### src/rtl/ibex_trace_ctrl.sv
// ----------------------------------------------------------------------------
// ibex_trace_ctrl
//
// Captures retired-instruction records (RVFI) into a small first-word-fall-
// through FIFO and streams them out over a valid/ready interface.
//
// A capture session:
//   * A 0->1 edge on cfg_en_i arms the block (IDLE -> ARMED). The trigger and
//     stop configuration are latched at that moment.
//   * The first retirement that matches the trigger starts capture and is
//     itself captured (ARMED -> CAPTURE).
//   * Capture ends when the stop count is reached (nonzero stop count) or
//     when cfg_en_i drops. The FIFO then drains, and done_o pulses for the
//     single cycle in which the block returns to IDLE.
//   * Pushes into a full FIFO are dropped and counted. The next entry that
//     is accepted carries out_lost_o=1.
//
// Optional feature: define IBEX_TRACE_CTRL_TSTAMP_EN to add tstamp_i /
// out_tstamp_o. Each entry then also stores tstamp_i as sampled alongside
// rvfi_valid_i.
//
// Ports:
//   clk_i, rst_ni            clock, asynchronous active-low reset
//   cfg_en_i                 capture enable (rising edge arms, low stops)
//   cfg_trig_any_i           1: trigger on any retirement, 0: on PC match
//   cfg_trig_pc_i            trigger PC
//   cfg_stop_cnt_i           retirements to capture, 0 = unlimited
//   rvfi_valid_i/trap_i      retirement strobe and trap flag
//   rvfi_pc_rdata_i/insn_i   retired PC and instruction
//   out_valid_o/out_ready_i  trace stream handshake
//   out_pc_o/insn_o/trap_o   head entry of the FIFO
//   out_lost_o               entry follows one or more dropped retirements
//   state_o                  FSM state (IDLE=0, ARMED=1, CAPTURE=2, DRAIN=3)
//   overflow_cnt_o           dropped retirements (saturating)
//   done_o                   one-cycle end-of-session pulse
//
// Handshake: an entry transfers on every rising clk_i edge where
// out_valid_o && out_ready_i. While out_valid_o=1 and out_ready_i=0 the
// out_* data outputs hold their value. out_valid_o never depends on
// out_ready_i.
// ----------------------------------------------------------------------------
module ibex_trace_ctrl #(
    parameter int unsigned Depth = 8,
    parameter int unsigned CntW  = 16
) (
    input  logic            clk_i,
    input  logic            rst_ni,
    input  logic            cfg_en_i,
    input  logic            cfg_trig_any_i,
    input  logic [31:0]     cfg_trig_pc_i,
    input  logic [CntW-1:0] cfg_stop_cnt_i,
    input  logic            rvfi_valid_i,
    input  logic            rvfi_trap_i,
    input  logic [31:0]     rvfi_pc_rdata_i,
    input  logic [31:0]     rvfi_insn_i,
`ifdef IBEX_TRACE_CTRL_TSTAMP_EN
    input  logic [15:0]     tstamp_i,
    output logic [15:0]     out_tstamp_o,
`endif
    output logic            out_valid_o,
    input  logic            out_ready_i,
    output logic [31:0]     out_pc_o,
    output logic [31:0]     out_insn_o,
    output logic            out_trap_o,
    output logic            out_lost_o,
    output logic [1:0]      state_o,
    output logic [CntW-1:0] overflow_cnt_o,
    output logic            done_o
);

    localparam int unsigned AW = $clog2(Depth);

    typedef enum logic [1:0] {
        ST_IDLE    = 2'd0,
        ST_ARMED   = 2'd1,
        ST_CAPTURE = 2'd2,
        ST_DRAIN   = 2'd3
    } state_e;

    state_e          r_state;
    state_e          w_state_nxt;
    logic            r_en_q;
    logic            r_trig_any;
    logic [31:0]     r_trig_pc;
    logic [CntW-1:0] r_stop_cnt;
    logic [CntW-1:0] r_cap_cnt;
    logic [CntW-1:0] w_cap_cnt_nxt;
    logic [CntW-1:0] w_cap_inc;
    logic [CntW-1:0] r_ovf_cnt;
    logic            r_lost_pend;

    // Pointers carry one extra wrap bit to tell full from empty.
    logic [AW:0]     r_wptr;
    logic [AW:0]     r_rptr;
    logic [31:0]     r_mem_pc   [Depth];
    logic [31:0]     r_mem_insn [Depth];
    logic            r_mem_trap [Depth];
    logic            r_mem_lost [Depth];
`ifdef IBEX_TRACE_CTRL_TSTAMP_EN
    logic [15:0]     r_mem_ts   [Depth];
`endif

    logic w_arm;
    logic w_push_req;
    logic w_push;
    logic w_drop;
    logic w_pop;
    logic w_empty;
    logic w_full;
    logic w_done;
    logic w_trig_hit;

    assign w_empty    = (r_wptr == r_rptr);
    assign w_full     = (r_wptr[AW] != r_rptr[AW]) &&
                        (r_wptr[AW-1:0] == r_rptr[AW-1:0]);
    assign w_cap_inc  = (r_cap_cnt == {CntW{1'b1}}) ? r_cap_cnt
                                                    : r_cap_cnt + CntW'(1);
    assign w_trig_hit = r_trig_any || (rvfi_pc_rdata_i == r_trig_pc);

    // A full FIFO drops the push even if a pop happens in the same cycle.
    assign w_push = w_push_req && !w_full;
    assign w_drop = w_push_req &&  w_full;
    assign w_pop  = out_valid_o && out_ready_i;

    always_comb begin
        w_state_nxt   = r_state;
        w_cap_cnt_nxt = r_cap_cnt;
        w_arm         = 1'b0;
        w_push_req    = 1'b0;
        w_done        = 1'b0;
        case (r_state)
            ST_IDLE: begin
                if (cfg_en_i && !r_en_q) begin
                    w_state_nxt   = ST_ARMED;
                    w_arm         = 1'b1;
                    w_cap_cnt_nxt = '0;
                end
            end
            ST_ARMED: begin
                if (!cfg_en_i) begin
                    w_state_nxt = ST_IDLE;
                end else if (rvfi_valid_i && w_trig_hit) begin
                    // The trigger retirement is the first captured one.
                    w_push_req    = 1'b1;
                    w_cap_cnt_nxt = CntW'(1);
                    if (r_stop_cnt == CntW'(1)) begin
                        w_state_nxt = ST_DRAIN;
                    end else begin
                        w_state_nxt = ST_CAPTURE;
                    end
                end
            end
            ST_CAPTURE: begin
                if (rvfi_valid_i) begin
                    w_push_req    = 1'b1;
                    w_cap_cnt_nxt = w_cap_inc;
                end
                if (!cfg_en_i ||
                    (rvfi_valid_i && (r_stop_cnt != '0) && (w_cap_inc == r_stop_cnt))) begin
                    w_state_nxt = ST_DRAIN;
                end
            end
            ST_DRAIN: begin
                if (w_empty) begin
                    w_state_nxt = ST_IDLE;
                    w_done      = 1'b1;
                end
            end
            default: w_state_nxt = ST_IDLE;
        endcase
    end

    always_ff @(posedge clk_i or negedge rst_ni) begin
        if (!rst_ni) begin
            r_state     <= ST_IDLE;
            r_en_q      <= 1'b0;
            r_trig_any  <= 1'b0;
            r_trig_pc   <= '0;
            r_stop_cnt  <= '0;
            r_cap_cnt   <= '0;
            r_ovf_cnt   <= '0;
            r_lost_pend <= 1'b0;
            r_wptr      <= '0;
            r_rptr      <= '0;
        end else begin
            r_state   <= w_state_nxt;
            r_en_q    <= cfg_en_i;
            r_cap_cnt <= w_cap_cnt_nxt;
            if (w_arm) begin
                r_trig_any <= cfg_trig_any_i;
                r_trig_pc  <= cfg_trig_pc_i;
                r_stop_cnt <= cfg_stop_cnt_i;
                r_ovf_cnt  <= '0;
            end else if (w_drop && (r_ovf_cnt != {CntW{1'b1}})) begin
                r_ovf_cnt <= r_ovf_cnt + CntW'(1);
            end
            if (w_drop) begin
                r_lost_pend <= 1'b1;
            end else if (w_push) begin
                r_lost_pend <= 1'b0;
            end
            if (w_push) begin
                r_wptr <= r_wptr + {{AW{1'b0}}, 1'b1};
            end
            if (w_pop) begin
                r_rptr <= r_rptr + {{AW{1'b0}}, 1'b1};
            end
        end
    end

    // Storage needs no reset: entries are only visible when out_valid_o=1.
    always_ff @(posedge clk_i) begin
        if (w_push) begin
            r_mem_pc[r_wptr[AW-1:0]]   <= rvfi_pc_rdata_i;
            r_mem_insn[r_wptr[AW-1:0]] <= rvfi_insn_i;
            r_mem_trap[r_wptr[AW-1:0]] <= rvfi_trap_i;
            r_mem_lost[r_wptr[AW-1:0]] <= r_lost_pend;
`ifdef IBEX_TRACE_CTRL_TSTAMP_EN
            r_mem_ts[r_wptr[AW-1:0]]   <= tstamp_i;
`endif
        end
    end

    assign out_valid_o    = !w_empty;
    assign out_pc_o       = out_valid_o ? r_mem_pc[r_rptr[AW-1:0]]   : '0;
    assign out_insn_o     = out_valid_o ? r_mem_insn[r_rptr[AW-1:0]] : '0;
    assign out_trap_o     = out_valid_o && r_mem_trap[r_rptr[AW-1:0]];
    assign out_lost_o     = out_valid_o && r_mem_lost[r_rptr[AW-1:0]];
`ifdef IBEX_TRACE_CTRL_TSTAMP_EN
    assign out_tstamp_o   = out_valid_o ? r_mem_ts[r_rptr[AW-1:0]] : '0;
`endif
    assign state_o        = r_state;
    assign overflow_cnt_o = r_ovf_cnt;
    assign done_o         = w_done;

endmodule

### config.mk
export PLATFORM = asap7
export DESIGN_NAME = ibex_trace_ctrl
export DESIGN_NICKNAME = d
export VERILOG_FILES = /design/src/rtl/ibex_trace_ctrl.sv
export SDC_FILE = /design/constraint.sdc
export NUM_CORES = 1
export LEC_CHECK = 0
export BUFFER_PORTS_ARGS = -buffer_cell BUFx2_ASAP7_75t_R
export CAP_MARGIN = 10
export CORE_MARGIN = 0.75
export CORE_UTILIZATION = 60
export CORNER = WC
export CTS_BUF_LIST = BUFx16f_ASAP7_75t_R
export DETAILED_ROUTE_END_ITERATION = 7
export GPL_ROUTABILITY_DRIVEN = 0
export GPL_TIMING_DRIVEN = 0
export PLACE_DENSITY = 0.87
export SYNTH_ARGS = -nofsm -noshare
export SYNTH_HDL_FRONTEND = slang
export SYNTH_SLANG_ARGS = --single-unit
### constraint.sdc
# times in ps, capacitances in fF
create_clock -name clk_i -period 1250 [get_ports clk_i]
set_input_delay 250 -clock clk_i [delete_from_list [all_inputs] [get_ports clk_i]]
set_output_delay 250 -clock clk_i [all_outputs]
set_load 5 [all_outputs]
Yosys cells after proc, flatten, opt, wreduce, memory -nomap -nowiden
Memories as Yosys holds them, arrays and structs flattened.
Cells that the tools add are included.
Storage, ports and cells
  register bits after elaboration: 93
  RAM bits: 528
  input bits: 119
  output and inout port bits: 86
  logic and storage cells: 89
  memories kept: 4
Cells by class
  add/sub/neg operators: 4
  equality and inequality tests: 18
  muxes and demuxes: 29
  reduce and logical (&&, ||, !) cells: 24
Memory list
  r_mem_insn: depth 8, width 32, rd ports 1, clocked after memory_dff 0, wr ports 1, line 96  | logic [31:0] r_mem_insn [Depth];
  r_mem_pc: depth 8, width 32, rd ports 1, clocked after memory_dff 0, wr ports 1, line 95  | logic [31:0] r_mem_pc [Depth];
  r_mem_lost: depth 8, width 1, rd ports 1, clocked after memory_dff 0, wr ports 1, line 98  | logic r_mem_lost [Depth];
  r_mem_trap: depth 8, width 1, rd ports 1, clocked after memory_dff 0, wr ports 1, line 97  | logic r_mem_trap [Depth];
Operators by type and width (count)
  two-way mux 16 bit: 7
  two-way mux 32 bit: 2
  one-hot mux 16 bit (3 select lines): 1
  adder 16 x 1 -> 16 bit (second input constant): 2
  == test 32 bit: 1
  == test 16 x 1 -> 1 bit (second input constant): 1
  == test 16 bit: 1
  == test 16 bit (second input constant): 1
  != test 16 bit (second input constant): 1
  nonzero test 16 bit: 1
  two-way mux 1 bit: 12
  != test 2 bit (second input constant): 6
  logical AND 1 bit: 11
  two-way mux 2 bit: 5
  adder 4 x 1 -> 4 bit (second input constant): 2
  one-hot mux 2 bit (4 select lines): 1
  AND reduction 5 bit: 1
  == test 2 bit (second input constant): 2
  == test 4 bit: 1
  zero test 1 bit: 4
  AND reduction 4 bit: 1
  nonzero test 2 bit: 2
  == test 3 bit: 1
  != test 3 bit (second input constant): 1
  6 further kinds: 7

Longest topological paths before layout
Gate-level depths: netlist of run 1.
  depth after elaboration: 10
  depth in mapped cells: 12
  gate-level depth less buffers: 8

Worst setup path before layout of run 1
OpenSTA, ideal clock, no wires.
  kind: input -> register
  start point: in rvfi_pc_rdata_i[21]
  end point: reg r_ovf_cnt[5] (netlist: overflow_cnt_o[5])
  library setup time: 38.1 ps
  data arrival time: 819.7 ps
  required time: 1211.9 ps
  slack: 392.1 ps
  stages: 11
  buffers on the path: 3
  cell sequence: BUFx2 > XNOR2x2 > OR4x1 > OR4x1 > OA31x2 > OR4x1 > BUFx3 > AO21x1 > BUFx2 > OR4x1 > AOI21x1
On the way
  longest elaborated chain between the ends: 9
RTL lines
  start, declared: line 54  | input logic [31:0] rvfi_pc_rdata_i,
  == test 32 bit: line 118  | assign w_trig_hit = r_trig_any || (rvfi_pc_rdata_i == r_trig_pc);
  logical OR 1 bit: line 118
  logical AND 1 bit: line 142  | end else if (rvfi_valid_i && w_trig_hit) begin
  two-way mux 1 bit: line 142
  two-way mux 1 bit: line 140  | if (!cfg_en_i) begin
  one-hot mux 1 bit (2 select lines): line 131  | case (r_state)
  logical AND 1 bit: line 122  | assign w_drop = w_push_req && w_full;
  logical AND 1 bit: line 194  | end else if (w_drop && (r_ovf_cnt != {CntW{1'b1}})) begin
  nonzero test 2 bit (no source line)
  end signal, assigned: line 195  | r_ovf_cnt <= r_ovf_cnt + CntW'(1);
  end, declared: line 89  | logic [CntW-1:0] r_ovf_cnt;
Every way passes these cells.
A chain may end at the register's enable or synchronous reset.

Final worst setup path of run 1
  start point: reg r_wptr[0]
  end point: out out_insn_o[27]
On the way
  longest elaborated chain between the ends: 2
RTL lines
  start, declared: line 93  | logic [AW:0] r_wptr;
  start signal, assigned: line 203  | r_wptr <= r_wptr + {{AW{1'b0}}, 1'b1};
  == test 4 bit: line 113  | assign w_empty = (r_wptr == r_rptr);
  two-way mux 32 bit: line 226  | assign out_insn_o = out_valid_o ? r_mem_insn[r_rptr[AW-1:0]] : '0;
  end, declared: line 63  | output logic [31:0] out_insn_o,
Every way passes these cells.

==> results of run 1 <==
==> through the flow <==
stage / cells / cell area, um^2 / total power (W)
CTS: 3958 / 475 / 0.00270
detailed placement: 3895 / 461 / 0.00237
floorplan: 3473 / 440 / 0.00214
finish: 3958 / 475 / 0.00271
global route: 3958 / 475 / 0.00279
global placement: 3893 / 460 / 0.00235
==> area by class of cell <==
class / instances / area (um^2) / area share (%)
plain buffers: 289 / 21.4 / 4.51
flip-flops and latches: 621 / 189 / 39.8
clock buffers: 40 / 12.8 / 2.70
multi-input cells: 2167 / 212 / 44.7
tie cells: 93 / 4.07 / 0.856
well taps: 248 / 7.23 / 1.52
clock inverters: 23 / 1.68 / 0.353
inverters: 303 / 13.3 / 2.79
repair buffers: 174 / 13.2 / 2.78
==> state kept, by name (all words and copies together), names as in the netlist <==
signal / flops
r_mem_insn: 256
r_mem_pc: 256
r_trig_pc: 32
overflow_cnt_o: 16
r_cap_cnt: 16
r_stop_cnt: 16
r_mem_lost: 8
r_mem_trap: 8
r_rptr: 4
r_wptr: 4
state_o: 2
r_en_q: 1
r_lost_pend: 1
r_trig_any: 1
==> synth_stat cells (all sizes together), types with 21 or more instances <==
library cell / count
AND3: 74
OR3: 161
OR4: 23
NAND2: 744
INV: 303
AO21: 136
DFFASRHQN: 93
XNOR2: 52
OA21: 478
OAI21: 21
DFFHQN: 528
OA211: 268
NOR2: 126
BUF: 289
==> where the power goes <==
part	leakage [nW]	internal, W	total (W)	switching [W]
sequential	1930	0.000863	0.00104	0.000174
combinational	2930	0.000703	0.00133	0.000624
clock	307	0.000178	0.000344	0.000166
total	5170	0.00174	0.00271	0.000964
==> worst reg2reg max path, stage by stage, from the launching register on <==
cell and delay, ps:
DFFASRHQNx1 106, XNOR2x2 68, OR4x1 59, OR4x1 64
OA31x2 47, OR4x1 99, AO221x1 66, BUFx2 51
BUFx3 60, BUFx2 94, NAND2x1 30, OA21x2 35
==> cell families after synthesis <==
| logic type | after synthesis |
|---|---|
| buffers and inverters | 592 |
| AOI/OAI and AO/OA | 943 |
| xor gates and xnor gates | 59 |
| DFF | 621 |
| and+or+nand+nor | 1165 |
| other | 1 |
==> layer usage <==
layer,global-route usage (%),wire length (um),vias to the layer above
M1,-,-,11600
M2,36.0,3560,17100
M3,29.4,4760,2350
M4,2.77,1290,263
M5,2.70,304,2
M6,0,0,2
M7,0,4,-
==> final timing paths <==
kind / from / to / slack (ps)
setup / recovery: r_wptr[0] / out_insn_o[27] / 249
hold / removal: r_cap_cnt[11] / r_cap_cnt[11] / 90
setup reg to reg: r_trig_pc[2] / r_mem_insn[5][16] / 447
hold reg to reg: r_cap_cnt[11] / r_cap_cnt[11] / 90
max in group asynchronous: rst_ni / r_trig_pc[17] / 995
min in group asynchronous: rst_ni / r_cap_cnt[10] / 150
==> impl_results.md, run 1 <==
* Clk Latency, worst-skew pair at 110 ps
* Worst-Margin Slew at 207 ps
* Hold Path Depth at 1
* Max Fclk at 999 MHz
* Post-synth top flop: DFFHQNx1
* Largest net degree at the start of global routing at 41
* Yosys warns at 1
* Crit path capture type: output pin
* Asr flop ratio synth at between 10 and 15%
* RSZ-0062 raised after global routing: no
* Sequential share of the synthesized area at between 40% and 50%
* # nets final at 3803
* Clk_skew at 11.8 ps
* Combinational family with the most area after synthesis: simple AND/OR/NAND/NOR gates
* DIE AREA at 810 um^2
* Share of cells above drive strength 1 at about 37%
* Share of the cycle needed by the critical path after routing at 80.1%
* GRT Total Usage at roughly 15%
* Number of library cell types mapped by synthesis at 34
* Critical Path Stages at 9
* Routed wire length at 9920 um
* Hold-fix buffers, CTS at 0
* Avg Synthesized Cell Area at 0.129 um^2
* Worst vdd ir at around 3600 uV
* Clock buffer depth at 3
* Simple-gate share of the synthesized area at 23.5%
* Root Buffer: BUFx16f
* Reg2reg path depth at 11
* # resized after CTS at 0
* DR vias at 31300
* CP delay by family, top: buffers and inverters
* CP max stage cell: NAND2x1
* TritonCTS Buffers at 35
* Cells along the critical path: BUFx2 -> XNOR2x2 -> AND3x1 -> BUFx2 -> NAND2x1 -> BUFx2 -> BUFx2 -> AND3x1 -> BUFx2
* WL/cell at 2.51 um
* Worst path bufs/invs at 5
* # H-tree levels at 2
* Final hold violation count at 0
* Critical Path AT at between 700 and 800 ps
* Compound-Gate Fraction of Synth Area at 23.0%
* FILL cells at between 3000 and 4000
* CP required at 1000 ps
* Crit Path Max Fanout at 10
* Xor and xnor area share after synthesis at 2.17%
* CP startpoint kind: register
* Slew HR at a little over a third
* Status: finished, final reports clean
* Global route overflow at 0
* DRT antenna net count at 0
* Most frequent CP cell: BUFx2
* Top-area cell type share of the netlist area at 35.3%
* DR vias/cell at 7.91
* CTS sink count at a little over 600
* Min Hold Slack at 90.4 ps
* Critical path type: reg2out
* Lkg Pwr at 5170 nW
* Layout area overhead at 8.94%
* Max incr delay on CP at 105 ps
* Rows at 99
* Max_cap viols at 0
* # DRC at 0
* Slew Limit Fails at 0
* Die Height at 28.5 um
* Post-synthesis cell count at 3381
* Initial Util at 60.5%
* Clk slew on worst S/H paths at about 24 ps
* Vias in the first global route at 27700
* Die X at approximately 28 um
* Hpwl dp at around 7000 um
* Final design utilization at 66.0%
* Worst Hold Class: reg2reg
* Drt first-iter violations at 756
* Pre-CTS WS at 269 ps
* Final Worst Setup Slack at 249 ps
* Synth top area cells: DFFHQNx1 35%, NAND2x1 15%, OA21x2 11%
* Detailed Routing Iterations Pass 1 at 4
* Post-CTS setup buffers at 0
* Min Tclk post-route at roughly 1000 ps
* First-pass GRT wire length at 15000 um
* Number of port buffers at ~170
* Adder-Cell Fraction of Synth Area at 0%
* Flops & latches, synth at roughly 620
* Syn Std Cell Area at 436 um^2
* Most common cell after layout, fill and taps aside: NAND2x1
* CTS tree: built
* # setup viols final at 0
* Power per cell area at 5710 mW/mm^2
* Core Footprint at approximately 720 um^2
* Setup TNS at 0 ps
* Yosys top cell by area: DFFHQNx1
* Most frequent cells in the layout: 744 x NAND2x1, 528 x DFFHQNx1, 478 x OA21x2
* ANT cells at 0
* IO Pins at 205
(Power assumes the default switching activity.)
==> run 2, diff against run 1 <==
--- a/config.mk
+++ b/config.mk
@@ -5,16 +5,17 @@
 export SDC_FILE = /design/constraint.sdc
 export NUM_CORES = 1
 export LEC_CHECK = 0
+export ABC_AREA = 1
 export BUFFER_PORTS_ARGS = -buffer_cell BUFx2_ASAP7_75t_R
 export CAP_MARGIN = 10
 export CORE_MARGIN = 0.75
-export CORE_UTILIZATION = 60
+export CORE_UTILIZATION = 56
 export CORNER = WC
 export CTS_BUF_LIST = BUFx16f_ASAP7_75t_R
 export DETAILED_ROUTE_END_ITERATION = 7
 export GPL_ROUTABILITY_DRIVEN = 0
 export GPL_TIMING_DRIVEN = 0
-export PLACE_DENSITY = 0.87
+export PLACE_DENSITY = 0.85
 export SYNTH_ARGS = -nofsm -noshare
 export SYNTH_HDL_FRONTEND = slang
 export SYNTH_SLANG_ARGS = --single-unit
==> constraint.sdc (replaced) <==
# times in ps, capacitances in fF
create_clock -name clk_i -period 850 [get_ports clk_i]
set_input_delay 170 -clock clk_i [delete_from_list [all_inputs] [get_ports clk_i]]
set_output_delay 170 -clock clk_i [all_outputs]
set_load 5 [all_outputs]
==> impl_results.md, run 2 <==
* First-pass GRT wire length at 17400 um (+16%)
* Top cells by count, synth: 596 x AO21x1, 571 x OAI21x1, 528 x DFFHQNx1
* Hold-fix buffers, CTS at 0 (unchanged)
* Max incr delay on CP at 96 ps (-9 ps)
* Rows at 108 (+9.1%)
* Asr flop ratio synth at 15.0% (unchanged)
* Worst-Margin Slew at 175 ps (-31.7 ps)
* DRT antenna net count at 0 (unchanged)
* Synth top area cells: DFFHQNx1 32%, OAI21x1 14%, AO21x1 11%
* Worst vdd ir at 2950 uV (-19%)
* Critical Path AT at 663 ps (-88 ps)
* Die Height at 30.8 um (+8.1%)
* Core Footprint at 852 um^2 (+18%)
* Cells along the critical path: BUFx2 -> INVx1 -> BUFx2 -> BUFx2 -> AO21x1 -> AOI221x1 -> BUFx2
* Syn Std Cell Area at 479 um^2 (+9.9%)
* Share of the cycle needed by the critical path after routing at 98.0%
* Clock buffer depth at 3 (unchanged)
* Detailed Routing Iterations Pass 1 at 5 (+1)
* Vias in the first global route at 30000 (+8.2%)
* Routed length on M2 at 3980 um (+12%)
* Initial Util at 56.3% (-4.3 points)
* Max Fclk at between 1000 and 1500 MHz
* Root Buffer: BUFx16f
* Most frequent CP cell: BUFx2
* Setup TNS at 0 ps (unchanged)
* DR vias at 33700 (+7.6%)
* IO Pins at 205 (unchanged)
* RSZ-0062 raised after global routing: no
* Max_cap viols at 0 (unchanged)
* Top-area cell type share of the netlist area at 32.1% (-3.2 points)
* # H-tree levels at 2 (unchanged)
* Slew HR at 45.4% (+9.9 points)
* Avg Synthesized Cell Area at 0.136 um^2 (+5.5%)
* Die X at 30.8 um (+8.1%)
* Hpwl dp at 8590 um (+20%)
* Count leader, synth: AO21x1
* ANT cells at 0 (unchanged)
* CP max stage cell: BUFx2
* Largest net degree at the start of global routing at 36 (-12%)
* TritonCTS Buffers at 37 (+5.7%)
* Drt first-iter violations at 586 (-22%)
* M3 Routed Length at 5790 um (+21%)
* Most frequent cells in the layout: 596 x AO21x1, 571 x OAI21x1, 528 x DFFHQNx1
* CP required at 680 ps (-320 ps)
* Final design utilization at 60.8% (-5.1 points)
* Layout area overhead at 8.06%
* Sequential share of the synthesized area at 39.5% (-3.9 points)
* Routed wire length at 11800 um (+19%)
* Critical path type: reg2out
* Most common cell after layout, fill and taps aside: AO21x1
* Min Tclk post-route at 833 ps
* FILL cells at 4297 (+16%)
* Share of cells above drive strength 1 at 23.6% (-13 points)
* Crit path capture type: output pin
* CTS sink count at 621 (unchanged)
* Number of library cell types mapped by synthesis at 38 (+12%)
* Power per cell area at 8000 mW/mm^2 (+40%)
* DIE AREA at 946 um^2 (+17%)
* CP startpoint kind: register
* M4 Wirelength at 1690 um (+31%)
* # DRC at 0 (unchanged)
* WL/cell at 2.89 um (+15%)
* Lkg Pwr at 5630 nW (+9.0%)
* Number of port buffers at 138 (-20%)
* Worst Hold Class: reg2reg
* Post-synthesis cell count at 3522 (+4.2%)
* CTS tree: built
* Post-synth top flop: DFFHQNx1
* # nets final at 3912 (+2.9%)
* Clk_skew at 11.9 ps (+0.151 ps)
* Yosys warns at 1 (unchanged)
* Crit Path Max Fanout at 10 (unchanged)
* Min Hold Slack at 75.0 ps (-15.4 ps)
* DR vias/cell at 8.24 (+4.1%)
* GRT Total Usage at 14.9% (+0.38 points)
* Clk slew on worst S/H paths at 23 ps (about the same)
* Flops & latches, synth at 621 (unchanged)
* Yosys top cell by area: DFFHQNx1
* Slew Limit Fails at 0 (unchanged)
* Global route overflow at 0 (unchanged)
* Status: finished, final reports clean
* Clk Latency, worst-skew pair at 111 ps (about the same)
* # setup viols final at 0 (unchanged)
* Final hold violation count at 0 (unchanged)
-- run 2: per-layer routing --
metal | up-vias | global-route usage [%] | share of wire (%)
M7 | - | 0 | 0.051
M6 | 2 | 0 | 0.14
M5 | 13 | 2.82 | 2.8
M4 | 296 | 4.33 | 14
M3 | 2584 | 30.6 | 49
M2 | 18600 | 34.8 | 34
M1 | 12200 | - | -
-- run 2: critical path: cells and delay by family, from the launching register on --
kind | cells | cell delay (ps)
compound gates | 2 | 83
buf+inv | 5 | 379
flops | 1 | 85
-- run 2: final timing paths --
| path | start | endpoint | slack (ps) | depth (start not counted) |
|---|---|---|---|---|
| max in group asynchronous | rst_ni | r_trig_pc[24] | 590 | 3 |
| max reg2reg | r_trig_pc[1] | r_mem_insn[3][28] | 171 | 13 |
| max | r_rptr[0] | out_pc_o[12] | 17 | 7 |
| min | r_mem_insn[7][29] | r_mem_insn[7][29] | 75 | 1 |
| min reg2reg | r_mem_insn[7][29] | r_mem_insn[7][29] | 75 | 1 |
| min in group asynchronous | rst_ni | r_trig_pc[1] | 81 | 1 |
-- run 2: cell type report --
| class | count | area (um^2) | area share [%] |
|---|---|---|---|
| well taps | 271 | 7.90 | 1.53 |
| flip-flops and latches | 621 | 189 | 36.5 |
| tie cells | 93 | 4.07 | 0.785 |
| multi-input cells | 2262 | 244 | 47.2 |
| clock inverters | 24 | 2.11 | 0.408 |
| clock buffers | 43 | 13.8 | 2.66 |
| repair buffers | 140 | 10.7 | 2.07 |
| inverters | 287 | 12.7 | 2.46 |
| plain buffers | 351 | 33.1 | 6.38 |
-- run 2: logic make-up after synthesis --
logic type | synth area share [%]
AO/OA/AOI/OAI | 34.2
other | 0.00912
flip-flops | 39.5
AND/OR/NAND/NOR | 14.6
buffers and inverters | 9.53
XOR/XNOR | 2.25
-- run 2: repair_timing --
| action | CTS | global route |
|---|---|---|
| gates resized for setup | 5 | 1 |
| setup buffers | 0 | 0 |
| endpoints found under the setup margin | 27 | 1 |
-- run 2: stage by stage --
step           cell area (um^2)  instances  setup slack (ps)  power [W]
2_1_floorplan               483       3614               205    0.00319
3_3_place_gp                501       4023              78.3    0.00359
3_5_place_dp                502       4025              77.8    0.00361
4_1_cts                     518       4092              19.0    0.00413
5_1_grt                     518       4092              3.04    0.00426
6_report                    518       4092              17.0    0.00415
-- run 2: where the power goes --
group | switching [W] | internal, W | total [W]
Combinational | 0.00122 | 0.000908 | 0.00213
Sequential | 0.000216 | 0.00127 | 0.00148
Clock | 0.000253 | 0.000280 | 0.000533
Total | 0.00169 | 0.00245 | 0.00415
